==> src/rtl/sweep_ctrl_pkg.sv <==
// Shared types and default sizes for the up/down sweep controller.
// The dwell states are only reachable when SWEEP_DWELL_EN is defined.
package sweep_ctrl_pkg;

    localparam int WIDTH_DEF   = 16;
    localparam int SWEEP_W_DEF = 8;
    localparam int DWELL_W_DEF = 4;

    typedef enum logic [2:0] {
        IDLE     = 3'd0,
        UP       = 3'd1,
        DOWN     = 3'd2,
        DWELL_HI = 3'd3,
        DWELL_LO = 3'd4,
        DONE     = 3'd5
    } state_t;

endpackage

==> src/rtl/updown_sweep_ctrl_if.sv <==
// Command/status bundle between the register side and the sweep controller.
// The dwell field exists only when SWEEP_DWELL_EN is defined.
interface updown_sweep_ctrl_if
    import sweep_ctrl_pkg::*;
#(
    parameter int WIDTH   = WIDTH_DEF,
    parameter int SWEEP_W = SWEEP_W_DEF,
    parameter int DWELL_W = DWELL_W_DEF
);
    logic               start;
    logic               stop;
    logic [WIDTH-1:0]   lo;
    logic [WIDTH-1:0]   hi;
    logic [SWEEP_W-1:0] n_sweeps;
`ifdef SWEEP_DWELL_EN
    logic [DWELL_W-1:0] dwell;
`endif
    logic [WIDTH-1:0]   out;
    logic               up;
    logic               busy;
    logic               done;
    logic               err;

    modport master (
        output start, stop, lo, hi, n_sweeps,
`ifdef SWEEP_DWELL_EN
        output dwell,
`endif
        input  out, up, busy, done, err
    );

    modport slave (
        input  start, stop, lo, hi, n_sweeps,
`ifdef SWEEP_DWELL_EN
        input  dwell,
`endif
        output out, up, busy, done, err
    );

endinterface

==> src/rtl/sweep_counter_core.sv <==
// Loadable WIDTH-bit up/down counter; the count register is the sweep output.
module sweep_counter_core
    import sweep_ctrl_pkg::*;
#(
    parameter int WIDTH = WIDTH_DEF
) (
    input  logic             clk,
    input  logic             reset,
    input  logic             load,
    input  logic             en,
    input  logic             up,
    input  logic [WIDTH-1:0] load_val,
    output logic [WIDTH-1:0] q
);

    // count register: load wins over enable, otherwise hold
    always_ff @(posedge clk or posedge reset) begin
        if (reset) begin
            q <= {WIDTH{1'b0}};
        end else if (load) begin
            q <= load_val;
        end else if (en) begin
            if (up) begin
                q <= q + WIDTH'(1);
            end else begin
                q <= q - WIDTH'(1);
            end
        end else begin
            q <= q;
        end
    end

endmodule

==> src/rtl/updown_sweep_ctrl.sv <==
// Triangle-sweep sequencer driving sweep_counter_core between latched bounds.
// Optional turnaround dwell is compiled in with SWEEP_DWELL_EN.
module updown_sweep_ctrl
    import sweep_ctrl_pkg::*;
#(
    parameter int WIDTH   = WIDTH_DEF,
    parameter int SWEEP_W = SWEEP_W_DEF,
    parameter int DWELL_W = DWELL_W_DEF
) (
    input  logic                 clk,
    input  logic                 reset,
    updown_sweep_ctrl_if.slave   bus
);

    state_t             state_r;
    logic [WIDTH-1:0]   lo_r;
    logic [WIDTH-1:0]   hi_r;
    logic [SWEEP_W-1:0] n_sweeps_r;
    logic [SWEEP_W-1:0] sweep_cnt_r;
    logic               up_r;
    logic               busy_r;
    logic               done_r;
    logic               err_r;
`ifdef SWEEP_DWELL_EN
    logic [DWELL_W-1:0] dwell_r;
    logic [DWELL_W-1:0] dwell_cnt_r;
`endif

    logic [WIDTH-1:0]   cnt_s;
    logic               load_s;
    logic               en_s;
    logic               dir_s;
    logic               at_hi_s;
    logic               at_lo_s;
    logic               last_sweep_s;

    sweep_counter_core #(.WIDTH(WIDTH)) u_core (
        .clk      (clk),
        .reset    (reset),
        .load     (load_s),
        .en       (en_s),
        .up       (dir_s),
        .load_val (bus.lo),
        .q        (cnt_s)
    );

    // counter controls and bound detection for the current state
    always_comb begin
        load_s       = 1'b0;
        en_s         = 1'b0;
        dir_s        = up_r;
        at_hi_s      = ((cnt_s + WIDTH'(1)) == hi_r);
        at_lo_s      = ((cnt_s - WIDTH'(1)) == lo_r);
        last_sweep_s = (n_sweeps_r != {SWEEP_W{1'b0}}) &&
                       ((sweep_cnt_r + SWEEP_W'(1)) == n_sweeps_r);
        case (state_r)
            IDLE: begin
                if (bus.start && !bus.stop && (bus.lo < bus.hi)) begin
                    load_s = 1'b1;
                end else begin
                    load_s = 1'b0;
                end
            end
            UP: begin
                if (!bus.stop) begin
                    en_s  = 1'b1;
                    dir_s = 1'b1;
                end else begin
                    en_s  = 1'b0;
                end
            end
            DOWN: begin
                if (!bus.stop) begin
                    en_s  = 1'b1;
                    dir_s = 1'b0;
                end else begin
                    en_s  = 1'b0;
                end
            end
            default: begin
                en_s = 1'b0;
            end
        endcase
    end

    // sequencing FSM with registered status outputs
    always_ff @(posedge clk or posedge reset) begin
        if (reset) begin
            state_r     <= IDLE;
            lo_r        <= {WIDTH{1'b0}};
            hi_r        <= {WIDTH{1'b0}};
            n_sweeps_r  <= {SWEEP_W{1'b0}};
            sweep_cnt_r <= {SWEEP_W{1'b0}};
            up_r        <= 1'b1;
            busy_r      <= 1'b0;
            done_r      <= 1'b0;
            err_r       <= 1'b0;
`ifdef SWEEP_DWELL_EN
            dwell_r     <= {DWELL_W{1'b0}};
            dwell_cnt_r <= {DWELL_W{1'b0}};
`endif
        end else begin
            done_r <= 1'b0;
            err_r  <= 1'b0;
            case (state_r)
                IDLE: begin
                    if (bus.stop) begin
                        state_r <= IDLE;
                    end else if (bus.start) begin
                        if (bus.lo < bus.hi) begin
                            lo_r        <= bus.lo;
                            hi_r        <= bus.hi;
                            n_sweeps_r  <= bus.n_sweeps;
                            sweep_cnt_r <= {SWEEP_W{1'b0}};
                            up_r        <= 1'b1;
                            busy_r      <= 1'b1;
                            state_r     <= UP;
`ifdef SWEEP_DWELL_EN
                            dwell_r     <= bus.dwell;
`endif
                        end else begin
                            err_r <= 1'b1;
                        end
                    end else begin
                        state_r <= IDLE;
                    end
                end
                UP: begin
                    if (bus.stop) begin
                        busy_r  <= 1'b0;
                        state_r <= IDLE;
                    end else if (at_hi_s) begin
                        up_r <= 1'b0;
`ifdef SWEEP_DWELL_EN
                        if (dwell_r != {DWELL_W{1'b0}}) begin
                            dwell_cnt_r <= dwell_r;
                            state_r     <= DWELL_HI;
                        end else begin
                            state_r     <= DOWN;
                        end
`else
                        state_r <= DOWN;
`endif
                    end else begin
                        state_r <= UP;
                    end
                end
                DOWN: begin
                    if (bus.stop) begin
                        busy_r  <= 1'b0;
                        state_r <= IDLE;
                    end else if (at_lo_s) begin
                        // saturate so continuous mode never wraps back onto n_sweeps
                        if (sweep_cnt_r != {SWEEP_W{1'b1}}) begin
                            sweep_cnt_r <= sweep_cnt_r + SWEEP_W'(1);
                        end else begin
                            sweep_cnt_r <= sweep_cnt_r;
                        end
                        if (last_sweep_s) begin
                            done_r  <= 1'b1;
                            state_r <= DONE;
                        end else begin
                            up_r <= 1'b1;
`ifdef SWEEP_DWELL_EN
                            if (dwell_r != {DWELL_W{1'b0}}) begin
                                dwell_cnt_r <= dwell_r;
                                state_r     <= DWELL_LO;
                            end else begin
                                state_r     <= UP;
                            end
`else
                            state_r <= UP;
`endif
                        end
                    end else begin
                        state_r <= DOWN;
                    end
                end
`ifdef SWEEP_DWELL_EN
                DWELL_HI, DWELL_LO: begin
                    if (bus.stop) begin
                        busy_r  <= 1'b0;
                        state_r <= IDLE;
                    end else if (dwell_cnt_r == DWELL_W'(1)) begin
                        state_r <= (state_r == DWELL_HI) ? DOWN : UP;
                    end else begin
                        dwell_cnt_r <= dwell_cnt_r - DWELL_W'(1);
                    end
                end
`endif
                DONE: begin
                    busy_r  <= 1'b0;
                    state_r <= IDLE;
                end
                default: begin
                    busy_r  <= 1'b0;
                    state_r <= IDLE;
                end
            endcase
        end
    end

    assign bus.out  = cnt_s;
    assign bus.up   = up_r;
    assign bus.busy = busy_r;
    assign bus.done = done_r;
    assign bus.err  = err_r;

endmodule

==> src/flat_wrapper.sv <==
// flat-port wrapper written by rule: the top's interface ports become plain ports
module updown_sweep_ctrl_flat import sweep_ctrl_pkg::*;
#(
    parameter int WIDTH   = WIDTH_DEF,
    parameter int SWEEP_W = SWEEP_W_DEF,
    parameter int DWELL_W = DWELL_W_DEF
)
  (clk, reset, bus_start, bus_stop, bus_lo, bus_hi, bus_n_sweeps, bus_out, bus_up, bus_busy, bus_done, bus_err);
  updown_sweep_ctrl_if #(.WIDTH(WIDTH), .SWEEP_W(SWEEP_W), .DWELL_W(DWELL_W)) bus_i ();
  input  logic clk;
  input  logic reset;
  input wire logic [$bits(bus_i.start)-1:0] bus_start;
  input wire logic [$bits(bus_i.stop)-1:0] bus_stop;
  input wire logic [$bits(bus_i.lo)-1:0] bus_lo;
  input wire logic [$bits(bus_i.hi)-1:0] bus_hi;
  input wire logic [$bits(bus_i.n_sweeps)-1:0] bus_n_sweeps;
  output wire logic [$bits(bus_i.out)-1:0] bus_out;
  output wire logic [$bits(bus_i.up)-1:0] bus_up;
  output wire logic [$bits(bus_i.busy)-1:0] bus_busy;
  output wire logic [$bits(bus_i.done)-1:0] bus_done;
  output wire logic [$bits(bus_i.err)-1:0] bus_err;
  assign bus_i.start = bus_start;
  assign bus_i.stop = bus_stop;
  assign bus_i.lo = bus_lo;
  assign bus_i.hi = bus_hi;
  assign bus_i.n_sweeps = bus_n_sweeps;
  assign bus_out = bus_i.out;
  assign bus_up = bus_i.up;
  assign bus_busy = bus_i.busy;
  assign bus_done = bus_i.done;
  assign bus_err = bus_i.err;
  updown_sweep_ctrl #(.WIDTH(WIDTH), .SWEEP_W(SWEEP_W), .DWELL_W(DWELL_W)) u_core (.clk(clk), .reset(reset), .bus(bus_i));
endmodule
==> config.mk <==
export PLATFORM = asap7
export DESIGN_NAME = updown_sweep_ctrl_flat
export DESIGN_NICKNAME = d
export VERILOG_FILES = /design/src/rtl/sweep_ctrl_pkg.sv /design/src/rtl/updown_sweep_ctrl_if.sv /design/src/rtl/sweep_counter_core.sv /design/src/rtl/updown_sweep_ctrl.sv /design/src/flat_wrapper.sv
export SDC_FILE = /design/constraint.sdc
export NUM_CORES = 1
export LEC_CHECK = 0
export BUFFER_PORTS_ARGS = -buffer_cell BUFx3_ASAP7_75t_R
export CAP_MARGIN = 20
export CORE_ASPECT_RATIO = 2
export CORE_UTILIZATION = 35
export CORNER = BC
export CTS_BUF_LIST = BUFx8_ASAP7_75t_R
export DETAILED_ROUTE_END_ITERATION = 8
export PLACE_DENSITY = 0.67
export RECOVER_POWER = 25
export SLEW_MARGIN = 20
export SYNTH_ARGS = -nofsm -noshare
export SYNTH_HDL_FRONTEND = slang
export SYNTH_SLANG_ARGS = --single-unit
==> constraint.sdc <==
# times in ps, capacitances in fF
create_clock -name clk -period 260 [get_ports clk]
set_input_delay 13 -clock clk [delete_from_list [all_inputs] [get_ports clk]]
set_output_delay 13 -clock clk [all_outputs]
set_load 2 [all_outputs]
==> Implementation_results.wiki, run 1 <==
{| class="wikitable"
! Metric !! Value
|-
| Max FO, Critical Path || 8
|-
| Delay contributed by the slowest stage of the critical path || 47 ps
|-
| Core footprint || 228 um2
|-
| Number of DRC markers in iteration 0 || 136
|-
| Max rail drop VDD || 5910 uV
|-
| Cell breakdown of the critical path || BUFx3 > AND5x2 > AND3x2 > AND5x1 > OR4x1 > AND2x2 > AND4x2 > AO21x1 > OA31x2
|-
| Area grow syn2layout || 32.8%
|-
| Final Power || 0.00246 W
|-
| Hold path cells || 3
|-
| Largest net degree at the start of global routing || 31
|-
| Total clock sinks || 71
|-
| TritonRoute pass-1 iters || 4
|-
| Via count of the first global-routing pass || 6507
|-
| Level count of the clock H-tree || 3
|-
| Clock buffers created by TritonCTS || 9
|-
| Sequential share of the synthesized area || 33.2%
|-
| Minimum period implied by the final worst setup slack || 282 ps
|-
| Unrepaired setup endpoints after global routing || yes
|-
| Placed cell count || 937
|-
| Share of post-route cells with drive strength above 1 || 48.5%
|-
| Cell area after placement || 99.3 um2
|-
| Cells after Synth || 601
|-
| Synth async-reset ratio || 100%
|-
| Maximum Capacitance Violations || 0
|-
| Flip-flop and latch count after synthesis || 71
|-
| Number of standard cells in the layout, taps in and fillers out || 1038
|-
| Slew at the pin closest to its max-slew limit || 153 ps
|-
| Yosys warns || 1
|-
| Routed WL || 2.17 mm
|-
| Mean instance size in the synthesized netlist || 0.135 um2
|-
| Detailed-route wire length per cell || 2.09 um
|-
| Worst min path class || input pin to flop
|-
| Critical path depth || 9
|-
| Width of the die || 12.8 um
|-
| Aggregate negative setup slack || -220 ps
|-
| Routability Congestion || 0.649
|-
| Status || finished with violations
|-
| Routed vias/inst || 6.48
|-
| WS Path Type || flop to flop
|-
| Post-route design area || 108 um2
|-
| Die area || 300 um2
|-
| Dominant synthesized flop cell || DFFASRHQNx1
|-
| Fraction of the cycle the final worst path needs || 108%
|-
| Family with the most delay on the worst path || simple AND/OR/NAND/NOR gates
|-
| Endpoint type of the worst setup path || flop
|-
| Clock root buffer || BUFx8
|-
| Antenna Cells || 0
|-
| Sort of element at the start of the critical path || flop
|-
| Clk pin slew, worst setup/hold paths || 13 ps
|-
| Cell row count || 79
|-
| Number of failing hold endpoints at the final stage || 0
|-
| Leakage Power || 63.7 nW
|-
| Worst clock skew || 2.43 ps
|-
| Pwr per Cell Area || 22800 nW/um2
|-
| Total buffers and inverters traversed by the critical path || 1
|-
| Vias || 6729
|-
| Number of antenna-violating nets in the routed design || 0
|-
| Overall routing resource usage || 9.03%
|-
| Cell area after synthesis || 81.2 um2
|-
| GRT overflow || 0
|-
| Clk Latency, worst-skew pair || 43 ps
|-
| Max Freq || 3.55 GHz
|-
| FF-to-FF path depth || 9
|-
| Failing checks || negative setup slack
|-
| Final-report max-slew violation count || 0
|-
| Clock buffer depth || 2
|-
| Clock tree from TritonCTS || built
|-
| Slowest-stage cell, CP || DFFASRHQNx1
|-
| Final critical-path setup slack || -21.9 ps
|-
| Data arrival time of the critical path || 311 ps
|-
| Die height || 23.5 um
|-
| Post-route DRC violation count || 0
|-
| Final hold slack || 1.37 ps
|-
| Layout net count || 919
|-
| Final setup fails || 13
|-
| Initial cell density of the core || 35.6%
|-
| HPWL after detailed placement || 1.73 mm
|-
| Required time of the worst setup path || 289 ps
|-
| Number of port buffers || 63
|-
| Wire length of the first global-routing pass || 3.36 mm
|-
| Total I/O pin count || 64
|-
| Distinct cell type count after synthesis || 43
|-
| Worst relative slew slack || 52.2%
|}
[cells in the mapped netlist, drive strengths merged (3+ instances only)]
cell / count / share of area, %
XNOR2: 49 / 9.7
OR2: 10 / 1.1
OAI21: 4 / 0.57
AO21: 54 / 5.8
AND5: 9 / 1.7
OR4: 6 / 0.75
AND2: 22 / 2.4
OA21: 48 / 6.0
AOI211: 4 / 0.86
INV: 70 / 3.8
OR5: 3 / 0.45
NAND3: 6 / 1.2
BUF: 33 / 3.1
OR3: 24 / 2.6
AND4: 15 / 1.9
NOR2: 25 / 2.7
DFFASRHQN: 71 / 33
AND3: 18 / 1.9
OA31: 10 / 2.7
XOR2: 15 / 3.0
AO22: 6 / 0.97
OA22: 4 / 0.72
OA211: 9 / 1.3
AO32: 18 / 2.6
OA222: 3 / 0.65
AOI21: 10 / 1.4
NAND2: 43 / 4.6
[flip-flops by register name (all words and copies together), names as in the netlist, 3 cells and up]
register	flops
u_core.state_r	3
u_core.hi_r	16
u_core.n_sweeps_r	8
u_core.u_core.q	16
u_core.lo_r	16
u_core.sweep_cnt_r	8
[layer usage]
metal | up-vias | track usage (%) | wire, um
M7 | - | 0 | 0
M6 | 0 | 0 | 0
M5 | 0 | 3.87 | 108
M4 | 78 | 1.79 | 112
M3 | 275 | 22.2 | 1320
M2 | 3803 | 15.2 | 631
M1 | 2573 | - | -
[final cells by class]
cell class	instances	area [um2]
Clock buffer	9	1.57
Clock inverter	7	0.569
Inverter	70	3.08
Timing Repair Buffer	226	18.9
Multi-Input combinational cell	426	49.0
Fill cell	1236	120
Tie cell	71	3.11
Tap cell	158	4.61
Sequential cell	71	26.9
[metrics by stage]
stage | setup slack (ps) | utilization (%)
3_5_place_dp | -28.0 | 43.5
5_1_grt | -25.7 | 47.2
2_1_floorplan | -25.0 | -
4_1_cts | -21.2 | 47.2
6_report | -21.9 | 47.2
3_3_place_gp | -26.6 | 43.5
[worst reg2reg max path, stage by stage, from the launching register on]
cell and delay, ps:
DFFASRHQNx1 47, BUFx3 18, AND5x2 31, AND3x2 31, AND5x1 32, OR4x1 17
AND2x2 18, AND4x2 37, AO21x1 17, OA31x2 20
[cell usage in the layout (no fill, tap or decap), types with 3 or more instances in the layout]
cell         Yosys  routed
AND5x1           7       6
BUFx2           30      82
AO21x1          54      54
BUFx6f           0       6
OA222x2          3       3
OA211x2          9       9
BUFx3            1     138
INVx3            0       3
XOR2x2          15      15
OR4x1            6       6
OA21x2          48      48
TIEHIx1          1      71
AOI211x1         4       4
INVx1           70      69
OR2x2           10      10
AND5x2           2       3
NAND3x1          6       6
OR3x1           23      23
NAND2x1         43      42
OAI21x1          4       4
AND3x1          18      17
AND4x1          14      11
AO22x1           6       6
NOR2x1          25      25
AND2x2          22      21
BUFx8            0       9
OA22x2           4       4
DFFASRHQNx1     71      71
XNOR2x2         48      48
OA31x2          10      10
AND4x2           1       4
AO32x1          18      18
AOI21x1         10      10
[power breakdown]
group	total (W)	switching, W	internal (W)
sequential	0.000650	0.000121	0.000529
combinational	0.00146	0.000609	0.000847
clock	0.000350	0.000179	0.000172
total	0.00246	0.000909	0.00155
[path summary, 6_finish.rpt]
check	start	to	slack [ps]
worst max-delay path	u_core.u_core.q[2]	u_core.sweep_cnt_r[5]	-22
worst min-delay path	bus_lo[15]	u_core.lo_r[15]	1
worst max register to register	u_core.u_core.q[2]	u_core.sweep_cnt_r[5]	-22
worst min register to register	u_core.bus.busy	u_core.bus.busy	49
max in group asynchronous	reset	u_core.lo_r[7]	132
min in group asynchronous	reset	u_core.n_sweeps_r[2]	30
[logic make-up after synthesis]
logic type	count (synthesis)	synth area share, %
XOR/XNOR	64	12.7
flip-flops	71	33.2
AND/OR/NAND/NOR	183	21.7
AO/OA/AOI/OAI	177	25.2
adder cells (fa/ha/maj)	2	0.323
other	1	0.0539
buffers and inverters	103	6.86
[timing repair]
item,in CTS,in global routing
setup buffers,5,1
pin swaps,5,5
setup endpoints to repair,16,15
hold buffers,79,0
hold endpoints to repair,76,0
gates resized for setup,2,1
Note: power is estimated with default switching activity, not from simulation.
==> inputs of run 2 (changes only) <==
--- a/config.mk
+++ b/config.mk
@@ -12,9 +12,8 @@
 export CORNER = BC
 export CTS_BUF_LIST = BUFx8_ASAP7_75t_R
 export DETAILED_ROUTE_END_ITERATION = 8
-export PLACE_DENSITY = 0.67
+export PLACE_DENSITY = 0.65
 export RECOVER_POWER = 25
-export SLEW_MARGIN = 20
 export SYNTH_ARGS = -nofsm -noshare
 export SYNTH_HDL_FRONTEND = slang
 export SYNTH_SLANG_ARGS = --single-unit
==> constraint.sdc (replaced) <==
# times in ps, capacitances in fF
create_clock -name clk -period 360 [get_ports clk]
set_input_delay 18 -clock clk [delete_from_list [all_inputs] [get_ports clk]]
set_output_delay 18 -clock clk [all_outputs]
set_load 2 [all_outputs]
==> run 2 against run 1 <==
Against the previous run:
- the run ends with max-capacitance violations unresolved
- cell area down 7.5%
- sequential power down 25%
- combinational power down 38%
- global-route usage down 0.53 points
- die area unchanged
- flip-flop and latch count unchanged
- clock-buffer cell count unchanged
==> Implementation_results.wiki, run 2 (synthesis gave the netlist of run 1 again) <==
{| class="wikitable"
! Metric !! Value
|-
| Leading cell type in the layout, fill and taps excluded || BUFx3
|-
| Hold path cells || 3
|-
| Clock buffer depth || 2
|-
| Overall routing resource usage || 8.50%
|-
| Number of cells upsized or downsized after cts || 0
|-
| Fraction of the cycle the final worst path needs || 86.0%
|-
| Cell row count || 79
|-
| Data arrival time of the critical path || 338 ps
|-
| M3 routed wirelength || 1.21 mm
|-
| Number of DRC markers in iteration 0 || 135
|-
| Core footprint || 228 um2
|-
| FF-to-FF path depth || 8
|-
| Sum of M4 wire segment lengths after detailed routing || 108 um
|-
| Minimum period implied by the final worst setup slack || 309 ps
|-
| Number of port buffers || 63
|-
| Filler cells || 1262
|-
| Most frequent cells in the layout || BUFx3, INVx1, DFFASRHQNx1, TIEHIx1, BUFx2
|-
| Max FO, Critical Path || 10
|-
| Layout net count || 830
|-
| Final-report max-slew violation count || 0
|-
| WS Path Type || flop to flop
|-
| Level count of the clock H-tree || 3
|-
| Number of buffers inserted for hold repair after clock tree synthesis || 57
|-
| Die height || 23.5 um
|-
| Routability Congestion || 0.622
|-
| Placed cell count || 876
|-
| Endpoint type of the worst setup path || flop
|-
| Post-CTS Setup Inserts || 0
|-
| Final hold slack || 2.16 ps
|-
| Antenna Cells || 0
|-
| Worst min path class || input pin to flop
|-
| Post-route DRC violation count || 0
|-
| Share of post-route cells with drive strength above 1 || 41.8%
|-
| Clk Latency, worst-skew pair || 44 ps
|-
| Max rail drop VDD || 3410 uV
|-
| Die area || 300 um2
|-
| Detailed-route wire length per cell || 2.20 um
|-
| Clock tree from TritonCTS || built
|-
| Fraction of the core area covered by cells at the end of the flow || 43.7%
|-
| Routed WL || 2.09 mm
|-
| HPWL after detailed placement || 1.66 mm
|-
| Biggest registers after layout || u_core.hi_r (16), u_core.lo_r (16), u_core.u_core.q (16)
|-
| Maximum Capacitance Violations || 1
|-
| Via count of the first global-routing pass || 5978
|-
| Failing checks || max-capacitance violations
|-
| Required time of the worst setup path || 388 ps
|-
| Clock buffers created by TritonCTS || 9
|-
| Slew at the pin closest to its max-slew limit || 319 ps
|-
| Clock root buffer || BUFx8
|-
| Pwr per Cell Area || 16400 nW/um2
|-
| Sort of element at the start of the critical path || flop
|-
| Worst clock skew || 3.17 ps
|-
| Final setup fails || 0
|-
| Leakage Power || 55.4 nW
|-
| TritonRoute pass-1 iters || 4
|-
| Worst relative slew slack || 0.261%
|-
| Number of failing hold endpoints at the final stage || 0
|-
| GRT overflow || 0
|-
| Max Freq || 3.23 GHz
|-
| Wire length of the first global-routing pass || 3.15 mm
|-
| Routed vias/inst || 6.62
|-
| Area grow syn2layout || 22.8%
|-
| Largest net degree at the start of global routing || 47
|-
| Clk pin slew, worst setup/hold paths || 12 ps
|-
| Total I/O pin count || 64
|-
| Wire length the detailed router placed on M2 || 637 um
|-
| Unrepaired setup endpoints after global routing || no
|-
| Aggregate negative setup slack || 0 ps
|-
| Total clock sinks || 71
|-
| Vias || 6284
|-
| Width of the die || 12.8 um
|-
| Status || finished with violations
|-
| Initial cell density of the core || 35.6%
|-
| Number of standard cells in the layout, taps in and fillers out || 949
|-
| Number of antenna-violating nets in the routed design || 0
|}
==> run 2: critical path: stages (launching register included) <==
cell and delay (ps):
DFFASRHQNx1 62, AND5x2 46, AND4x1 37, XNOR2x2 26, OA21x2 17, AND5x1 30, AND4x2 37, AO21x1 17
OA31x2 20
==> run 2: metal layers <==
| layer | share of wire (%) | track usage (%) |
|---|---|---|
| M2 | 31 | 14.5 |
| M3 | 58 | 20.2 |
| M4 | 5.2 | 1.76 |
| M5 | 6.4 | 4.34 |
| M6 | 0 | 0 |
| M7 | 0 | 0 |
==> run 2: metrics by stage <==
step | power (W) | setup slack, ps | instance area, um2
finish | 0.00164 | 50.6 | 99.6
global route | 0.00169 | 44.5 | 99.6
CTS | 0.00164 | 52.2 | 99.7
detailed placement | 0.00138 | 55.4 | 93.4
global placement | 0.00138 | 57.6 | 93.4
floorplan | 0.00123 | 70.7 | 84.2
==> run 2: power by group <==
part           switching (W)  leakage [nW]  internal [W]
clock network       0.000121          1.68      0.000121
logic               0.000391          45.4      0.000512
registers           0.000108          8.30      0.000383
==> run 2: final cells by class <==
type | instances | area (um2) | area share (%)
clock buffer | 9 | 1.57 | 1.58
clock inverter | 7 | 0.481 | 0.483
inverter | 70 | 3.06 | 3.07
multi-input combinational | 426 | 48.7 | 48.9
sequential | 71 | 26.9 | 27.0
tap | 158 | 4.61 | 4.62
tie | 71 | 3.11 | 3.12
timing repair buffer | 137 | 11.2 | 11.2
==> run 2: worst paths after layout <==
kind / startpoint / to / slack (ps)
max: u_core.u_core.q[3] / u_core.sweep_cnt_r[3] / 51
min: bus_lo[8] / u_core.lo_r[8] / 2
max reg2reg: u_core.u_core.q[3] / u_core.sweep_cnt_r[3] / 51
min reg2reg: u_core.bus.busy / u_core.bus.busy / 49
max in group asynchronous: reset / u_core.lo_r[10] / 194
min in group asynchronous: reset / u_core.n_sweeps_r[6] / 45
==> inputs of run 3 (changes only) <==
--- a/config.mk
+++ b/config.mk
@@ -7,12 +7,14 @@
 export LEC_CHECK = 0
 export BUFFER_PORTS_ARGS = -buffer_cell BUFx3_ASAP7_75t_R
 export CAP_MARGIN = 20
+export CELL_PAD_IN_SITES_DETAIL_PLACEMENT = 0
+export CELL_PAD_IN_SITES_GLOBAL_PLACEMENT = 1
 export CORE_ASPECT_RATIO = 2
 export CORE_UTILIZATION = 35
 export CORNER = BC
 export CTS_BUF_LIST = BUFx8_ASAP7_75t_R
 export DETAILED_ROUTE_END_ITERATION = 8
-export PLACE_DENSITY = 0.65
+export PLACE_DENSITY = 0.75
 export RECOVER_POWER = 25
 export SYNTH_ARGS = -nofsm -noshare
 export SYNTH_HDL_FRONTEND = slang
==> run 3 against run 2 <==
Against the previous run:
- the flow finishes with violations (max-capacitance violations, max-slew violations)
- routed wire length increased by 1.8%
- via count decreased by 0.89%
- global-route usage increased by 0.31 points
- power about the same
- sequential share of layout area about the same
- critical path depth stayed put
- die area is the same
- clock skew fell by 0.66 ps
- critical path type unchanged
- largest power group unchanged
- cell area is essentially flat
- worst setup slack lost 2.8 ps
- utilization about the same
==> Implementation_results.wiki, run 3 (synthesis gave the netlist of run 1 again) <==
{| class="wikitable"
! Metric !! Value
|-
| Status || finished with violations
|-
| Failing checks || max-capacitance violations, max-slew violations
|-
| Capturing point of the worst reg2reg path || u_core.sweep_cnt_r[3]
|-
| Delay contributed by the slowest stage of the critical path || 63 ps
|-
| Leading cell type in the layout, fill and taps excluded || BUFx3
|-
| Slew at the pin closest to its max-slew limit || 336 ps
|-
| Routed WL || 2.12 mm
|-
| Post-route DRC violation count || 0
|-
| Leakage Power || 55.2 nW
|-
| R2r startpoint || u_core.u_core.q[3]
|-
| WS Path Type || flop to flop
|-
| Final hold slack || 2.43 ps
|-
| Number of antenna-violating nets in the routed design || 0
|-
| Data arrival time of the critical path || 341 ps
|-
| Post-CTS Setup Inserts || 0
|-
| Number of cells upsized or downsized after cts || 0
|-
| Share of post-route cells with drive strength above 1 || 41.5%
|-
| Initial cell density of the core || 35.6%
|-
| Reg2reg setup slack || 48 ps
|-
| Worst clock skew || 2.51 ps
|-
| Total I/O pin count || 64
|-
| Level count of the clock H-tree || 3
|-
| Slowest-stage cell, CP || DFFASRHQNx1
|-
| Layout net count || 831
|-
| Unrepaired setup endpoints after global routing || no
|-
| Clock root buffer || BUFx8
|-
| Width of the die || 12.8 um
|-
| Largest net degree at the start of global routing || 49
|-
| Cell row count || 79
|-
| Worst min path class || input pin to flop
|-
| Vias || 6228
|-
| Die height || 23.5 um
|-
| Minimum period implied by the final worst setup slack || 312 ps
|-
| Overall routing resource usage || 8.82%
|-
| Clock buffer depth || 2
|-
| Number of failing hold endpoints at the final stage || 0
|-
| TritonRoute pass-1 iters || 4
|-
| Number of buffers inserted for hold repair after clock tree synthesis || 56
|-
| Wire length of the first global-routing pass || 3.29 mm
|-
| Area grow syn2layout || 22.7%
|-
| Clock buffers created by TritonCTS || 9
|-
| Total clock sinks || 71
|-
| Via count of the first global-routing pass || 6152
|-
| Number of port buffers || 63
|-
| Aggregate negative setup slack || 0 ps
|-
| Terminating pin of the worst hold path || u_core.lo_r[5]
|-
| Final setup fails || 0
|-
| Hold path cells || 3
|-
| Most frequent cells in the layout || BUFx3, INVx1, DFFASRHQNx1, TIEHIx1, BUFx2
|-
| Fraction of the core area covered by cells at the end of the flow || 43.7%
|-
| Number of DRC markers in iteration 0 || 79
|-
| FF-to-FF path depth || 8
|-
| Max FO, Critical Path || 10
|-
| Worst relative slew slack || -4.97%
|-
| Core footprint || 228 um2
|-
| Sort of element at the start of the critical path || flop
|-
| Max Freq || 3.20 GHz
|-
| Routed vias/inst || 6.56
|-
| Endpoint type of the worst setup path || flop
|-
| Cell breakdown of the critical path || AND5x2 > AND4x1 > XNOR2x2 > OA21x2 > AND5x1 > AND4x2 > AO21x1 > OA31x2
|-
| Detailed-route wire length per cell || 2.23 um
|-
| Clock tree from TritonCTS || built
|-
| Die area || 300 um2
|-
| Maximum Capacitance Violations || 1
|-
| Pwr per Cell Area || 16400 nW/um2
|-
| Clk pin slew, worst setup/hold paths || 13 ps
|-
| Fraction of the cycle the final worst path needs || 86.7%
|-
| Final Power || 0.00163 W
|-
| Final-report max-slew violation count || 49
|-
| GRT overflow || 0
|-
| Required time of the worst setup path || 389 ps
|-
| HP Start || bus_lo[5]
|-
| Max rail drop VDD || 3980 uV
|-
| Biggest registers after layout || u_core.hi_r (16), u_core.lo_r (16), u_core.u_core.q (16)
|-
| Antenna Cells || 0
|-
| Routability Congestion || 0.640
|-
| Clk Latency, worst-skew pair || 42 ps
|-
| HPWL after detailed placement || 1.71 mm
|}
-- run 3: how the worst max path moves through the flow --
| stage | start | end | slack (ps) | cells past startpoint |
|---|---|---|---|---|
| finish | u_core.u_core.q[3] | u_core.sweep_cnt_r[3] | 48 | 8 |
| global route | u_core.u_core.q[3] | u_core.sweep_cnt_r[3] | 43 | 8 |
| CTS | u_core.u_core.q[3] | u_core.sweep_cnt_r[3] | 50 | 8 |
| detailed placement | u_core.u_core.q[3] | u_core.sweep_cnt_r[3] | 53 | 8 |
| global placement | u_core.u_core.q[3] | u_core.bus.up | 59 | 8 |
| floorplan | u_core.u_core.q[2] | u_core.bus.up | 71 | 9 |
-- run 3: routing by layer --
layer / up-vias / track usage [%] / routed length, um
M2: 3507 / 15.3 / 667
M1: 2397 / - / -
M6: 0 / 0 / 0
M5: 0 / 3.72 / 103
M4: 61 / 1.84 / 100
M3: 263 / 21.4 / 1250
M7: - / 0 / 0
-- run 3: power by group --
group / switching [W] / internal, W
registers: 0.000105 / 0.000383
clock network: 0.000117 / 0.000120
logic: 0.000396 / 0.000514
-- run 3: worst max-delay path, delay by kind of cell (launching register included) --
kind | cells | cell delay, ps
AOI/OAI and AO/OA | 3 | 56
and+or+nand+nor | 4 | 151
xor gates and xnor gates | 1 | 26
DFF | 1 | 63
-- run 3: cell type report --
type                       instances  area (um2)
clock buffer                       9        1.57
fill                            1195         128
tie                               71        3.11
clock inverter                     7       0.408
sequential                        71        26.9
multi-input combinational        426        48.7
inverter                          70        3.06
tap                              158        4.61
timing repair buffer             138        11.2
-- run 3: metrics by stage --
| stage | worst slack (ps) | cell area [um2] | cells |
|---|---|---|---|
| 6_report | 47.8 | 99.6 | 950 |
| 5_1_grt | 43.2 | 99.6 | 950 |
| 3_5_place_dp | 52.9 | 93.5 | 877 |
| 2_1_floorplan | 70.7 | 84.2 | 671 |
| 3_3_place_gp | 58.6 | 93.5 | 877 |
| 4_1_cts | 49.5 | 99.5 | 949 |
